<file path="src/rtl/atm_teclado.sv">
// ATM keypad front end: synchronizes and debounces a single key line, then
// routes accepted keys either to PIN digit output or to a decimal amount accumulator.
module atm_teclado #(
  parameter int DEB_CYC = 4,
  parameter int MAX_DIG = 9
) (
  input  logic        clk,
  input  logic        rst,
  input  logic        tecla_raw,
  input  logic [3:0]  tecla_cod,
  input  logic        modo,
  output logic [3:0]  digito,
  output logic        digito_stb,
  output logic [31:0] monto,
  output logic        monto_stb,
  output logic        monto_error,
  output logic        captura
);

  typedef enum logic [1:0] {LIBRE, VAL_PRESS, PULSADA, VAL_SUELTA} deb_state_t;

  localparam logic [7:0] DEB_LAST = 8'(DEB_CYC - 1);
  localparam logic [7:0] MAX_CNT  = 8'(MAX_DIG);

  logic       sync1, tsync;
  deb_state_t state, state_next;
  logic [7:0] deb_cnt, deb_cnt_next;
  logic       accept;

  logic        modo_q;
  logic [31:0] acc, acc_next;
  logic [7:0]  count, count_next;
  logic [3:0]  digito_next;
  logic [31:0] monto_next;
  logic        dig_stb_next, mon_stb_next, err_next;

  always_ff @(posedge clk) begin
    if (rst) begin
      sync1 <= 1'b0;
      tsync <= 1'b0;
    end else begin
      sync1 <= tecla_raw;
      tsync <= sync1;
    end
  end

  // Reset parks in VAL_SUELTA so a key held through reset must be released first.
  always_ff @(posedge clk) begin
    if (rst) begin
      state   <= VAL_SUELTA;
      deb_cnt <= 8'd0;
    end else begin
      state   <= state_next;
      deb_cnt <= deb_cnt_next;
    end
  end

  always_comb begin
    state_next   = state;
    deb_cnt_next = deb_cnt;
    accept       = 1'b0;
    case (state)
      LIBRE: begin
        if (tsync) begin
          state_next   = VAL_PRESS;
          deb_cnt_next = 8'd0;
        end
      end
      VAL_PRESS: begin
        if (!tsync) begin
          state_next   = LIBRE;
          deb_cnt_next = 8'd0;
        end else if (deb_cnt == DEB_LAST) begin
          accept       = 1'b1;
          state_next   = PULSADA;
          deb_cnt_next = 8'd0;
        end else begin
          deb_cnt_next = deb_cnt + 8'd1;
        end
      end
      PULSADA: begin
        if (!tsync) begin
          state_next   = VAL_SUELTA;
          deb_cnt_next = 8'd0;
        end
      end
      VAL_SUELTA: begin
        if (tsync) begin
          state_next   = PULSADA;
          deb_cnt_next = 8'd0;
        end else if (deb_cnt == DEB_LAST) begin
          state_next   = LIBRE;
          deb_cnt_next = 8'd0;
        end else begin
          deb_cnt_next = deb_cnt + 8'd1;
        end
      end
      default: begin
        state_next   = VAL_SUELTA;
        deb_cnt_next = 8'd0;
      end
    endcase
  end

  // A mode switch discards any partial amount, taking priority over a key in the same cycle.
  always_comb begin
    acc_next     = acc;
    count_next   = count;
    digito_next  = digito;
    monto_next   = monto;
    dig_stb_next = 1'b0;
    mon_stb_next = 1'b0;
    err_next     = 1'b0;
    if (modo != modo_q) begin
      acc_next   = 32'd0;
      count_next = 8'd0;
    end else if (accept) begin
      if (!modo) begin
        if (tecla_cod <= 4'd9) begin
          digito_next  = tecla_cod;
          dig_stb_next = 1'b1;
        end
      end else if (tecla_cod <= 4'd9) begin
        if (count == MAX_CNT) begin
          err_next   = 1'b1;
          acc_next   = 32'd0;
          count_next = 8'd0;
        end else begin
          acc_next   = acc * 32'd10 + 32'(tecla_cod);
          count_next = count + 8'd1;
        end
      end else if (tecla_cod == 4'hA) begin
        if (count != 8'd0) begin
          monto_next   = acc;
          mon_stb_next = 1'b1;
          acc_next     = 32'd0;
          count_next   = 8'd0;
        end
      end else if (tecla_cod == 4'hB) begin
        acc_next   = 32'd0;
        count_next = 8'd0;
      end
    end
  end

  always_ff @(posedge clk) begin
    if (rst) begin
      modo_q      <= 1'b0;
      acc         <= 32'd0;
      count       <= 8'd0;
      digito      <= 4'd0;
      monto       <= 32'd0;
      digito_stb  <= 1'b0;
      monto_stb   <= 1'b0;
      monto_error <= 1'b0;
      captura     <= 1'b0;
    end else begin
      modo_q      <= modo;
      acc         <= acc_next;
      count       <= count_next;
      digito      <= digito_next;
      monto       <= monto_next;
      digito_stb  <= dig_stb_next;
      monto_stb   <= mon_stb_next;
      monto_error <= err_next;
      captura     <= (count_next != 8'd0);
    end
  end

endmodule
</file>
<file path="config.mk">
export PLATFORM = asap7
export DESIGN_NAME = atm_teclado
export DESIGN_NICKNAME = d
export VERILOG_FILES = /design/src/rtl/atm_teclado.sv
export SDC_FILE = /design/constraint.sdc
export NUM_CORES = 1
export LEC_CHECK = 0
export ABC_AREA = 1
export BUFFER_PORTS_ARGS = -buffer_cell BUFx2_ASAP7_75t_R
export CAP_MARGIN = 20
export CORE_ASPECT_RATIO = 2
export CORE_MARGIN = 2
export CORE_UTILIZATION = 30
export CORNER = BC
export CTS_CLUSTER_DIAMETER = 10
export CTS_CLUSTER_SIZE = 24
export DETAILED_ROUTE_END_ITERATION = 16
export GPL_TIMING_DRIVEN = 0
export HOLD_SLACK_MARGIN = 10.0
export PLACE_DENSITY = 0.55
export SLEW_MARGIN = 20
export SYNTH_ARGS = -nofsm -noshare
export SYNTH_HDL_FRONTEND = slang
export SYNTH_SLANG_ARGS = --single-unit
</file>
<file path="constraint.sdc">
# times in ps, capacitances in fF
create_clock -name clk -period 420 [get_ports clk]
set_input_delay 42 -clock clk [delete_from_list [all_inputs] [get_ports clk]]
set_output_delay 42 -clock clk [all_outputs]
set_load 0.5 [all_outputs]
</file>
# After elaboration in Yosys (flattened, before gate mapping)
# Cells that the tools add are included.
[classes] add_sub_neg=3 n_mul=1 n_div=0 magnitude_cmp=1 n_eq_ne=13 n_shift=0 n_mux=32 n_bitwise=5 reduce_logical=13
[op_table] operator="$mux W32" n=5
[op_table] operator="$mux W8" n=13
[op_table] operator="$add A32 B4 Y32" n=1
[op_table] operator="$mul A32 B3 Y31 const B" n=1
[op_table] operator="$pmux W8 S4" n=1
[op_table] operator="$add A8 B1 Y8 const B" n=2
[op_table] operator="$reduce_bool A8 Y1" n=2
[op_table] operator="$mux W2" n=6
[op_table] operator="$reduce_and A4 Y1" n=3
[op_table] operator="$eq A4 B4 Y1 const B" n=2
[op_table] operator="$eq A8 B2 Y1 const B" n=1
[op_table] operator="$eq A8 B4 Y1 const B" n=1
[op_table] operator="$pmux W2 S4" n=1
[op_table] operator="$mux W1" n=6
[op_table] operator="$ne A3 B3 Y1 const B" n=2
[op_table] operator="$reduce_and A6 Y1" n=1
[op_table] operator="$reduce_or A6 Y1" n=1
[op_table] operator="$not A1 Y1" n=5
[op_table] operator="$reduce_or A5 Y1" n=1
[op_table] operator="$eq A2 B2 Y1 const B" n=2
[op_table] operator="$le A4 B4 Y1 const B" n=1
[op_table] operator="$ne A2 B2 Y1 const B" n=2
[op_table] operator="$reduce_or A4 Y1" n=1
[op_table] operator="$ne A3 B2 Y1 const B" n=1
[op_table] operator="other kinds (6)" n=6
[totals] reg_bits=93 latchBits=0 ramBits=0 romBits=0 out_inout_bits=40 elab_cells=81 n_memories=0

# Longest topological paths before layout
# Gate-level depths: netlist of the first run.
[logic_depth] ltp_word=8 depth_mapped=21

# Least setup slack after synthesis of the first run
# OpenSTA, ideal clock, no wires.
[synth_path] path_type="register to register" start="register acc[2]" end="register acc[22]" setup_ps=13.9 arrival_time_ps=339.9 slack_ps=66.3 stages_incl_launch_ff=20 period_less_slack_ps=353.7 path_cell_list="DFFHQNx1 BUFx3 NOR2x1 INVx1 FAx1 INVx1 AOI21x1 OAI21x1 NOR2x1 NAND2x1 AOI21x1 OAI21x1 NOR2x2 NAND3x2 NOR3x2 NAND3x2 NOR2x2 NOR2x1 OAI21x1 AOI21x1"
[synth_via] elab_chain_len=4
[synth_rtl] item="start, declared" line="31" source="logic [31:0] acc, acc_next;"
[synth_rtl] item="start signal, assigned" line="159" source="acc <= acc_next;"
[synth_rtl] item="$mul A32 B3 Y31" line="129" source="acc_next = acc * 32'd10 + 32'(tecla_cod);"
[synth_rtl] item="$add A32 B4 Y32" line="129"
[synth_rtl] item="$mux W32" line="124" source="if (count == MAX_CNT) begin"
[synth_rtl] item="$mux W32" line="123" source="end else if (tecla_cod <= 4'd9) begin"
# No other way between the ends.
# A chain may end at the register's enable or synchronous reset.

# Worst setup path after layout of the first run
[layout_path] start="register acc[0]" end="register acc[27]"
# Same word-level chain as after synthesis.

==> results_dict.tcl, run 1 <==
set metrics [dict create \
    hpwl_um 2630 \
    slew_headroom 0.778 \
    end_kind "register" \
    ctsRootBufferMaster "BUFx8" \
    p_total_mw 0.701 \
    cts_tree "done" \
    critPathKind "reg2reg" \
    ant_nets 0 \
    switchingPower_mw 0.169 \
    core_um2 411 \
    fp.dieArea_um2 606 \
    drv_cap 0 \
    ir_drop_v 0.00215 \
    cp_slowest_cell "DFFHQNx1" \
    finalNetCount 1184 \
    p_seq_frac 0.495 \
    io_buffers 47 \
    drv_slew 0 \
    layout_common_cells "INVx1 (199), NAND2x1 (150), NOR2x1 (144)" \
    tightest_slew_ps 71.0 \
    skew_ps 3.50 \
    cp_slowest_stage_delay_ps 50 \
    viasPerCell 6.18 \
    min_period_ps 388 \
    clkSinkCount 93 \
    intPower_mw 0.532 \
    vias 8588 \
    routedWlPerCell_um 2.16 \
    place_area_um2 135 \
    die_x_um 18.4 \
    ys_seq_area_frac 0.217 \
    hp-start "modo" \
    yosysWarnings 1 \
    crit_chain "NOR2x1 -> INVx1 -> FAx1 -> INVx1 -> AOI21x1 -> OAI21x1 -> NOR2x1 -> NAND2x1 -> AOI21x1 -> OAI21x1 -> NOR2x2 -> NAND3x2 -> NOR3x2 -> NAND3x2 -> NOR2x2 -> NAND3x1 -> NAND2x1 -> AOI21x1" \
    pre_cts_ws_ps 31.9 \
    rr_startpoint "acc[0]" \
    layout.cells.non_filler 1390 \
    cts-htree-levels 3 \
    final_hold_viol_count 0 \
    syn_inst 1114 \
    num_antenna_cells 0 \
    holdWs_ps 12.2 \
    worst_slack_ps 32.4 \
    avgSynthCellArea_um2 0.112 \
    clk_path_buf_depth 2 \
    cp.required_ps 451 \
    gp_congestion 0.586 \
    grt_first_pass_wirelength_um 4580 \
    grt_use_total 0.0602 \
    drive_above_1_share 0.288 \
    first_pass_iters 3 \
    grt_max_degree 16 \
    syn_area_um2 125 \
    setup_viol 0 \
    clk_pin_slew_worst_paths_ps 15 \
    min_path_type "in2reg" \
    drtIter0Drc 119 \
    path_max_fanout 5 \
    p_clk_frac 0.423 \
    tns_ps 0 \
    placed_cells 1373 \
    syn_nets 1125 \
    initial_core_util 0.304 \
    status "finished, final reports clean" \
    p_leak_nw 92.7 \
    final_common_cell "INVx1" \
    rsz0062_at_grt "no" \
    wirelength_um 3010 \
    startpoint "acc[0]" \
    cpMostUsedCell "AOI21x1" \
    drc 0 \
    design_area_um2 137 \
    clk_latency_ps 43 \
    period_share 0.923 \
    rows 106 \
    grt_overflow 0 \
    fmax_mhz 2580 \
    die_y_um 32.9 \
    synth-seq-cells 93 \
    cts_buffers 9 \
    p_sw_frac 0.241 \
    finalCoreUtilization 0.334 \
    crit_arrival_ps 418 \
    power_frac_comb 0.082 \
    syn_to_final_growth_pct 10.0 \
    synth_cell_types 39 \
    grt_pass1_vias 8484 \
    start_kind "register" \
    power_density_nw_per_um2 5100 \
    ioPinCount 48 \
]
==> cells in the mapped netlist, drive strengths merged <==
cell type	instances	area share
XNOR2	21	0.027
OR3	3	0.0021
AO21	37	0.026
AND4	8	0.0065
AOI21	77	0.072
XOR2	75	0.097
DFFHQN	93	0.22
MAJ	1	0.0011
NAND3	21	0.030
AND5	4	0.0037
OAI21	55	0.051
OR2	3	0.0021
BUF	35	0.024
NOR3	8	0.012
AO221	2	0.0023
NOR2	149	0.11
INV	203	0.072
NAND2	159	0.12
AOI22	1	0.0012
AOI211	1	0.0014
AO32	7	0.0065
FA	3	0.0049
AND2	36	0.025
OR5	1	0.00093
OR4	8	0.0065
AND3	15	0.011
OA21	73	0.060
OA211	10	0.0093
AO22	1	0.0011
OAI22	4	0.0047
==> power by group through the flow <==
stage                     clock, mW  combinational (mW)  sequential (mW)
after floorplan                   0              0.0485            0.358
after global placement            0              0.0574            0.359
after detailed placement          0              0.0578            0.359
after CTS                     0.300              0.0581            0.347
after global routing          0.310              0.0607            0.348
final                         0.296              0.0576            0.347
==> worst max-delay path, delay by kind of cell, from the launching register on <==
kind,cells,cell delay (ps)
AO/OA/AOI/OAI,5,56
adder cells (fa/ha/maj),1,46
AND/OR/NAND/NOR,10,185
flip-flops,1,50
buffers and inverters,2,31
==> path summary, 6_finish.rpt <==
kind / end / slack [ps] / cells after the start
worst max-delay path: acc[27] / 32 / 18
worst max register to register: acc[27] / 32 / 18
worst min-delay path: modo_q / 12 / 3
worst min register to register: tsync / 34 / 1
==> timing repair <==
action / 4_1_cts / 5_1_grt
resized for setup: 0 / 0
endpoints found under the hold margin: 1 / 0
setup buffers: 0 / 0
hold buffers: 1 / 0
==> kinds of logic after synthesis <==
family                   Yosys count  synth area share
buffers and inverters            238            0.0959
flip-flops                        93             0.217
AO/OA/AOI/OAI                    268             0.235
AND/OR/NAND/NOR                  415             0.322
adder cells (fa/ha/maj)            4           0.00595
XOR/XNOR                          96             0.123
==> metal layers <==
metal / GRT usage / routed length [um] / up-vias
M1: - / - / 3610
M2: 0.0984 / 932 / 4733
M5: 0.00892 / 51 / 0
M3: 0.162 / 1890 / 208
M4: 0.0132 / 127 / 37
M7: 0 / 0 / -
M6: 0 / 0 / 0
==> layout make-up <==
type / count / area, um2
Buffer: 35 / 3.05
Clock buffer: 14 / 2.58
Tap cell: 212 / 6.18
Timing Repair Buffer: 48 / 3.50
Multi-Input combinational cell: 783 / 85.8
Fill cell: 2074 / 274
Inverter: 203 / 8.94
Clock inverter: 2 / 0.233
Sequential cell: 93 / 27.1
==> state kept, by name (all words and copies together), names as in the netlist <==
signal       flops
monto           32
monto_error      1
captura          1
acc             32
deb_cnt          8
tsync            1
digito           4
state            2
digito_stb       1
count            8
monto_stb        1
modo_q           1
sync1            1
(Power assumes the default switching activity.)
==> inputs of run 2 (changes only) <==
--- a/config.mk
+++ b/config.mk
@@ -10,14 +10,15 @@
 export CAP_MARGIN = 20
 export CORE_ASPECT_RATIO = 2
 export CORE_MARGIN = 2
-export CORE_UTILIZATION = 30
+export CORE_UTILIZATION = 55
 export CORNER = BC
 export CTS_CLUSTER_DIAMETER = 10
 export CTS_CLUSTER_SIZE = 24
 export DETAILED_ROUTE_END_ITERATION = 16
 export GPL_TIMING_DRIVEN = 0
 export HOLD_SLACK_MARGIN = 10.0
-export PLACE_DENSITY = 0.55
+export PLACE_DENSITY = 0.83
+export REMOVE_ABC_BUFFERS = 1
 export SLEW_MARGIN = 20
 export SYNTH_ARGS = -nofsm -noshare
 export SYNTH_HDL_FRONTEND = slang
==> results_dict.tcl, run 2 (synthesized netlist as in run 1, its figures left out) <==
set metrics [dict create \
    ctsRootBufferMaster "BUFx4" \
    die_y_um 25.3 \
    start_kind "register" \
    wl_m2_um 713 \
    p_total_mw 0.621 \
    clk_latency_ps 52 \
    register_area_um2 27.1 \
    clkSinkCount 93 \
    cts-htree-levels 3 \
    rsz0062_at_grt "no" \
    min_path_type "in2reg" \
    slew_headroom 0.333 \
    status "finished, final reports clean" \
    grt_pass1_vias 8502 \
    syn_to_final_growth_pct 6.09 \
    die_x_um 14.7 \
    vias 8574 \
    cp.buffers_inverters 2 \
    drv_slew 0 \
    startpoint "acc[2]" \
    m4_length_um 119 \
    tightest_slew_ps 213 \
    wirelength_um 2520 \
    critPathKind "reg2reg" \
    reg2reg_depth 18 \
    finalNetCount 1154 \
    io_buffers 47 \
    hpwl_um 2100 \
    path_max_fanout 6 \
    crit_path_end "acc[22]" \
    drive_above_1_share 0.269 \
    fill_cells 1234 \
    drc 0 \
    crit_cells 18 \
    core_um2 223 \
    fp.dieArea_um2 371 \
    viasPerCell 6.58 \
    route.m3.wl_um 1590 \
    drv_cap 0 \
    multi_input_area_um2 85.8 \
    ir_drop_v 0.00286 \
    r2r_end "acc[22]" \
    clk_pin_slew_worst_paths_ps 28 \
    rows 78 \
    grt_use_total 0.0824 \
    skew_ps 5.73 \
    r2r_slack_ps 14 \
    cpLargestDelayFamily "simple AND/OR/NAND/NOR gates" \
    initial_core_util 0.561 \
    clk_path_buf_depth 2 \
    num_antenna_cells 0 \
    p_leak_nw 87.8 \
    holdWs_ps 11.3 \
    fmax_mhz 2460 \
    rr_startpoint "acc[2]" \
    cts_buffers 9 \
    period_share 0.968 \
    min_period_ps 406 \
    cts_tree "done" \
    power_density_nw_per_um2 4680 \
    layout_common_cells "INVx1 (198), NAND2x1 (150), NOR2x1 (144)" \
    routedWlPerCell_um 1.93 \
    crit_arrival_ps 446 \
    drtIter0Drc 138 \
    cp_slowest_stage_delay_ps 60 \
    top_regs "acc x32, monto x32" \
    final_common_cell "INVx1" \
    crit_chain "NOR2x1 -> INVx1 -> FAx1 -> INVx1 -> AOI21x1 -> OAI21x1 -> NOR2x1 -> NAND2x1 -> AOI21x1 -> OAI21x1 -> NOR2x2 -> NAND3x2 -> NOR3x2 -> NAND3x2 -> NOR2x2 -> NOR2x1 -> OAI21x1 -> AOI21x1" \
    end_kind "register" \
    first_pass_iters 4 \
    gp_congestion 0.618 \
    setup_viol 0 \
    final_hold_viol_count 0 \
    cp_slowest_cell "DFFHQNx1" \
    grt_overflow 0 \
    grt_first_pass_wirelength_um 4000 \
    cp.required_ps 460 \
    ioPinCount 48 \
    ant_nets 0 \
    grt_max_degree 46 \
]
==> run 2: power by group <==
part / leakage (nW) / internal [mW] / switching (mW)
logic: 71.1 / 0.0220 / 0.0346
registers: 15.3 / 0.340 / 0.00546
clock network: 1.45 / 0.0809 / 0.138
total: 87.8 / 0.443 / 0.178
==> run 2: timing repair <==
item,CTS,global route
hold buffers,1,1
setup endpoints to repair,34,0
resized for setup,1,0
endpoints found under the hold margin,1,1
setup buffers,2,0
==> run 2: through the flow <==
| stage | cell area (um2) | setup TNS, ps | instances | utilization | worst slack (ps) |
|---|---|---|---|---|---|
| after floorplan | 122 | 0 | 1079 | - | 39.2 |
| after global placement | 130 | -445 | 1282 | 0.583 | -16.5 |
| after detailed placement | 130 | -487 | 1282 | 0.583 | -17.8 |
| after CTS | 132 | 0 | 1300 | 0.593 | 18.8 |
| after global routing | 133 | 0 | 1303 | 0.595 | 1.27 |
| final | 133 | 0 | 1303 | 0.595 | 13.6 |
==> run 2: layout make-up <==
cell class,instances,share of cell area
Inverter,203,0.0675
Tap cell,156,0.0343
Sequential cell,93,0.205
Clock inverter,5,0.00638
Clock buffer,10,0.00869
Multi-Input combinational cell,783,0.648
Timing Repair Buffer,53,0.0309
==> run 2: layer usage <==
metal | global-route usage | share of wire
M2 | 0.125 | 0.28
M3 | 0.222 | 0.63
M4 | 0.0158 | 0.047
M5 | 0.0187 | 0.028
M6 | 0.000167 | 0
M7 | 0.00615 | 0.0087
==> run 2: worst reg2reg max path, stage by stage (launching register included) <==
cell and delay, ps:
DFFHQNx1 60, NOR2x1 30, INVx1 16, FAx1 49, INVx1 17, AOI21x1 10, OAI21x1 10, NOR2x1 16
NAND2x1 16, AOI21x1 15, OAI21x1 12, NOR2x2 18, NAND3x2 24, NOR3x2 22, NAND3x2 22, NOR2x2 20
NOR2x1 15, OAI21x1 12, AOI21x1 11
==> run 2: worst min-delay path by stage <==
stage,cells after the start,to,from,slack (ps)
5_1_grt,2,tsync,rst,11
2_1_floorplan,1,tsync,sync1,32
6_report,2,tsync,rst,11
4_1_cts,3,sync1,tecla_raw,10
3_3_place_gp,1,tsync,sync1,33
3_5_place_dp,1,tsync,sync1,34
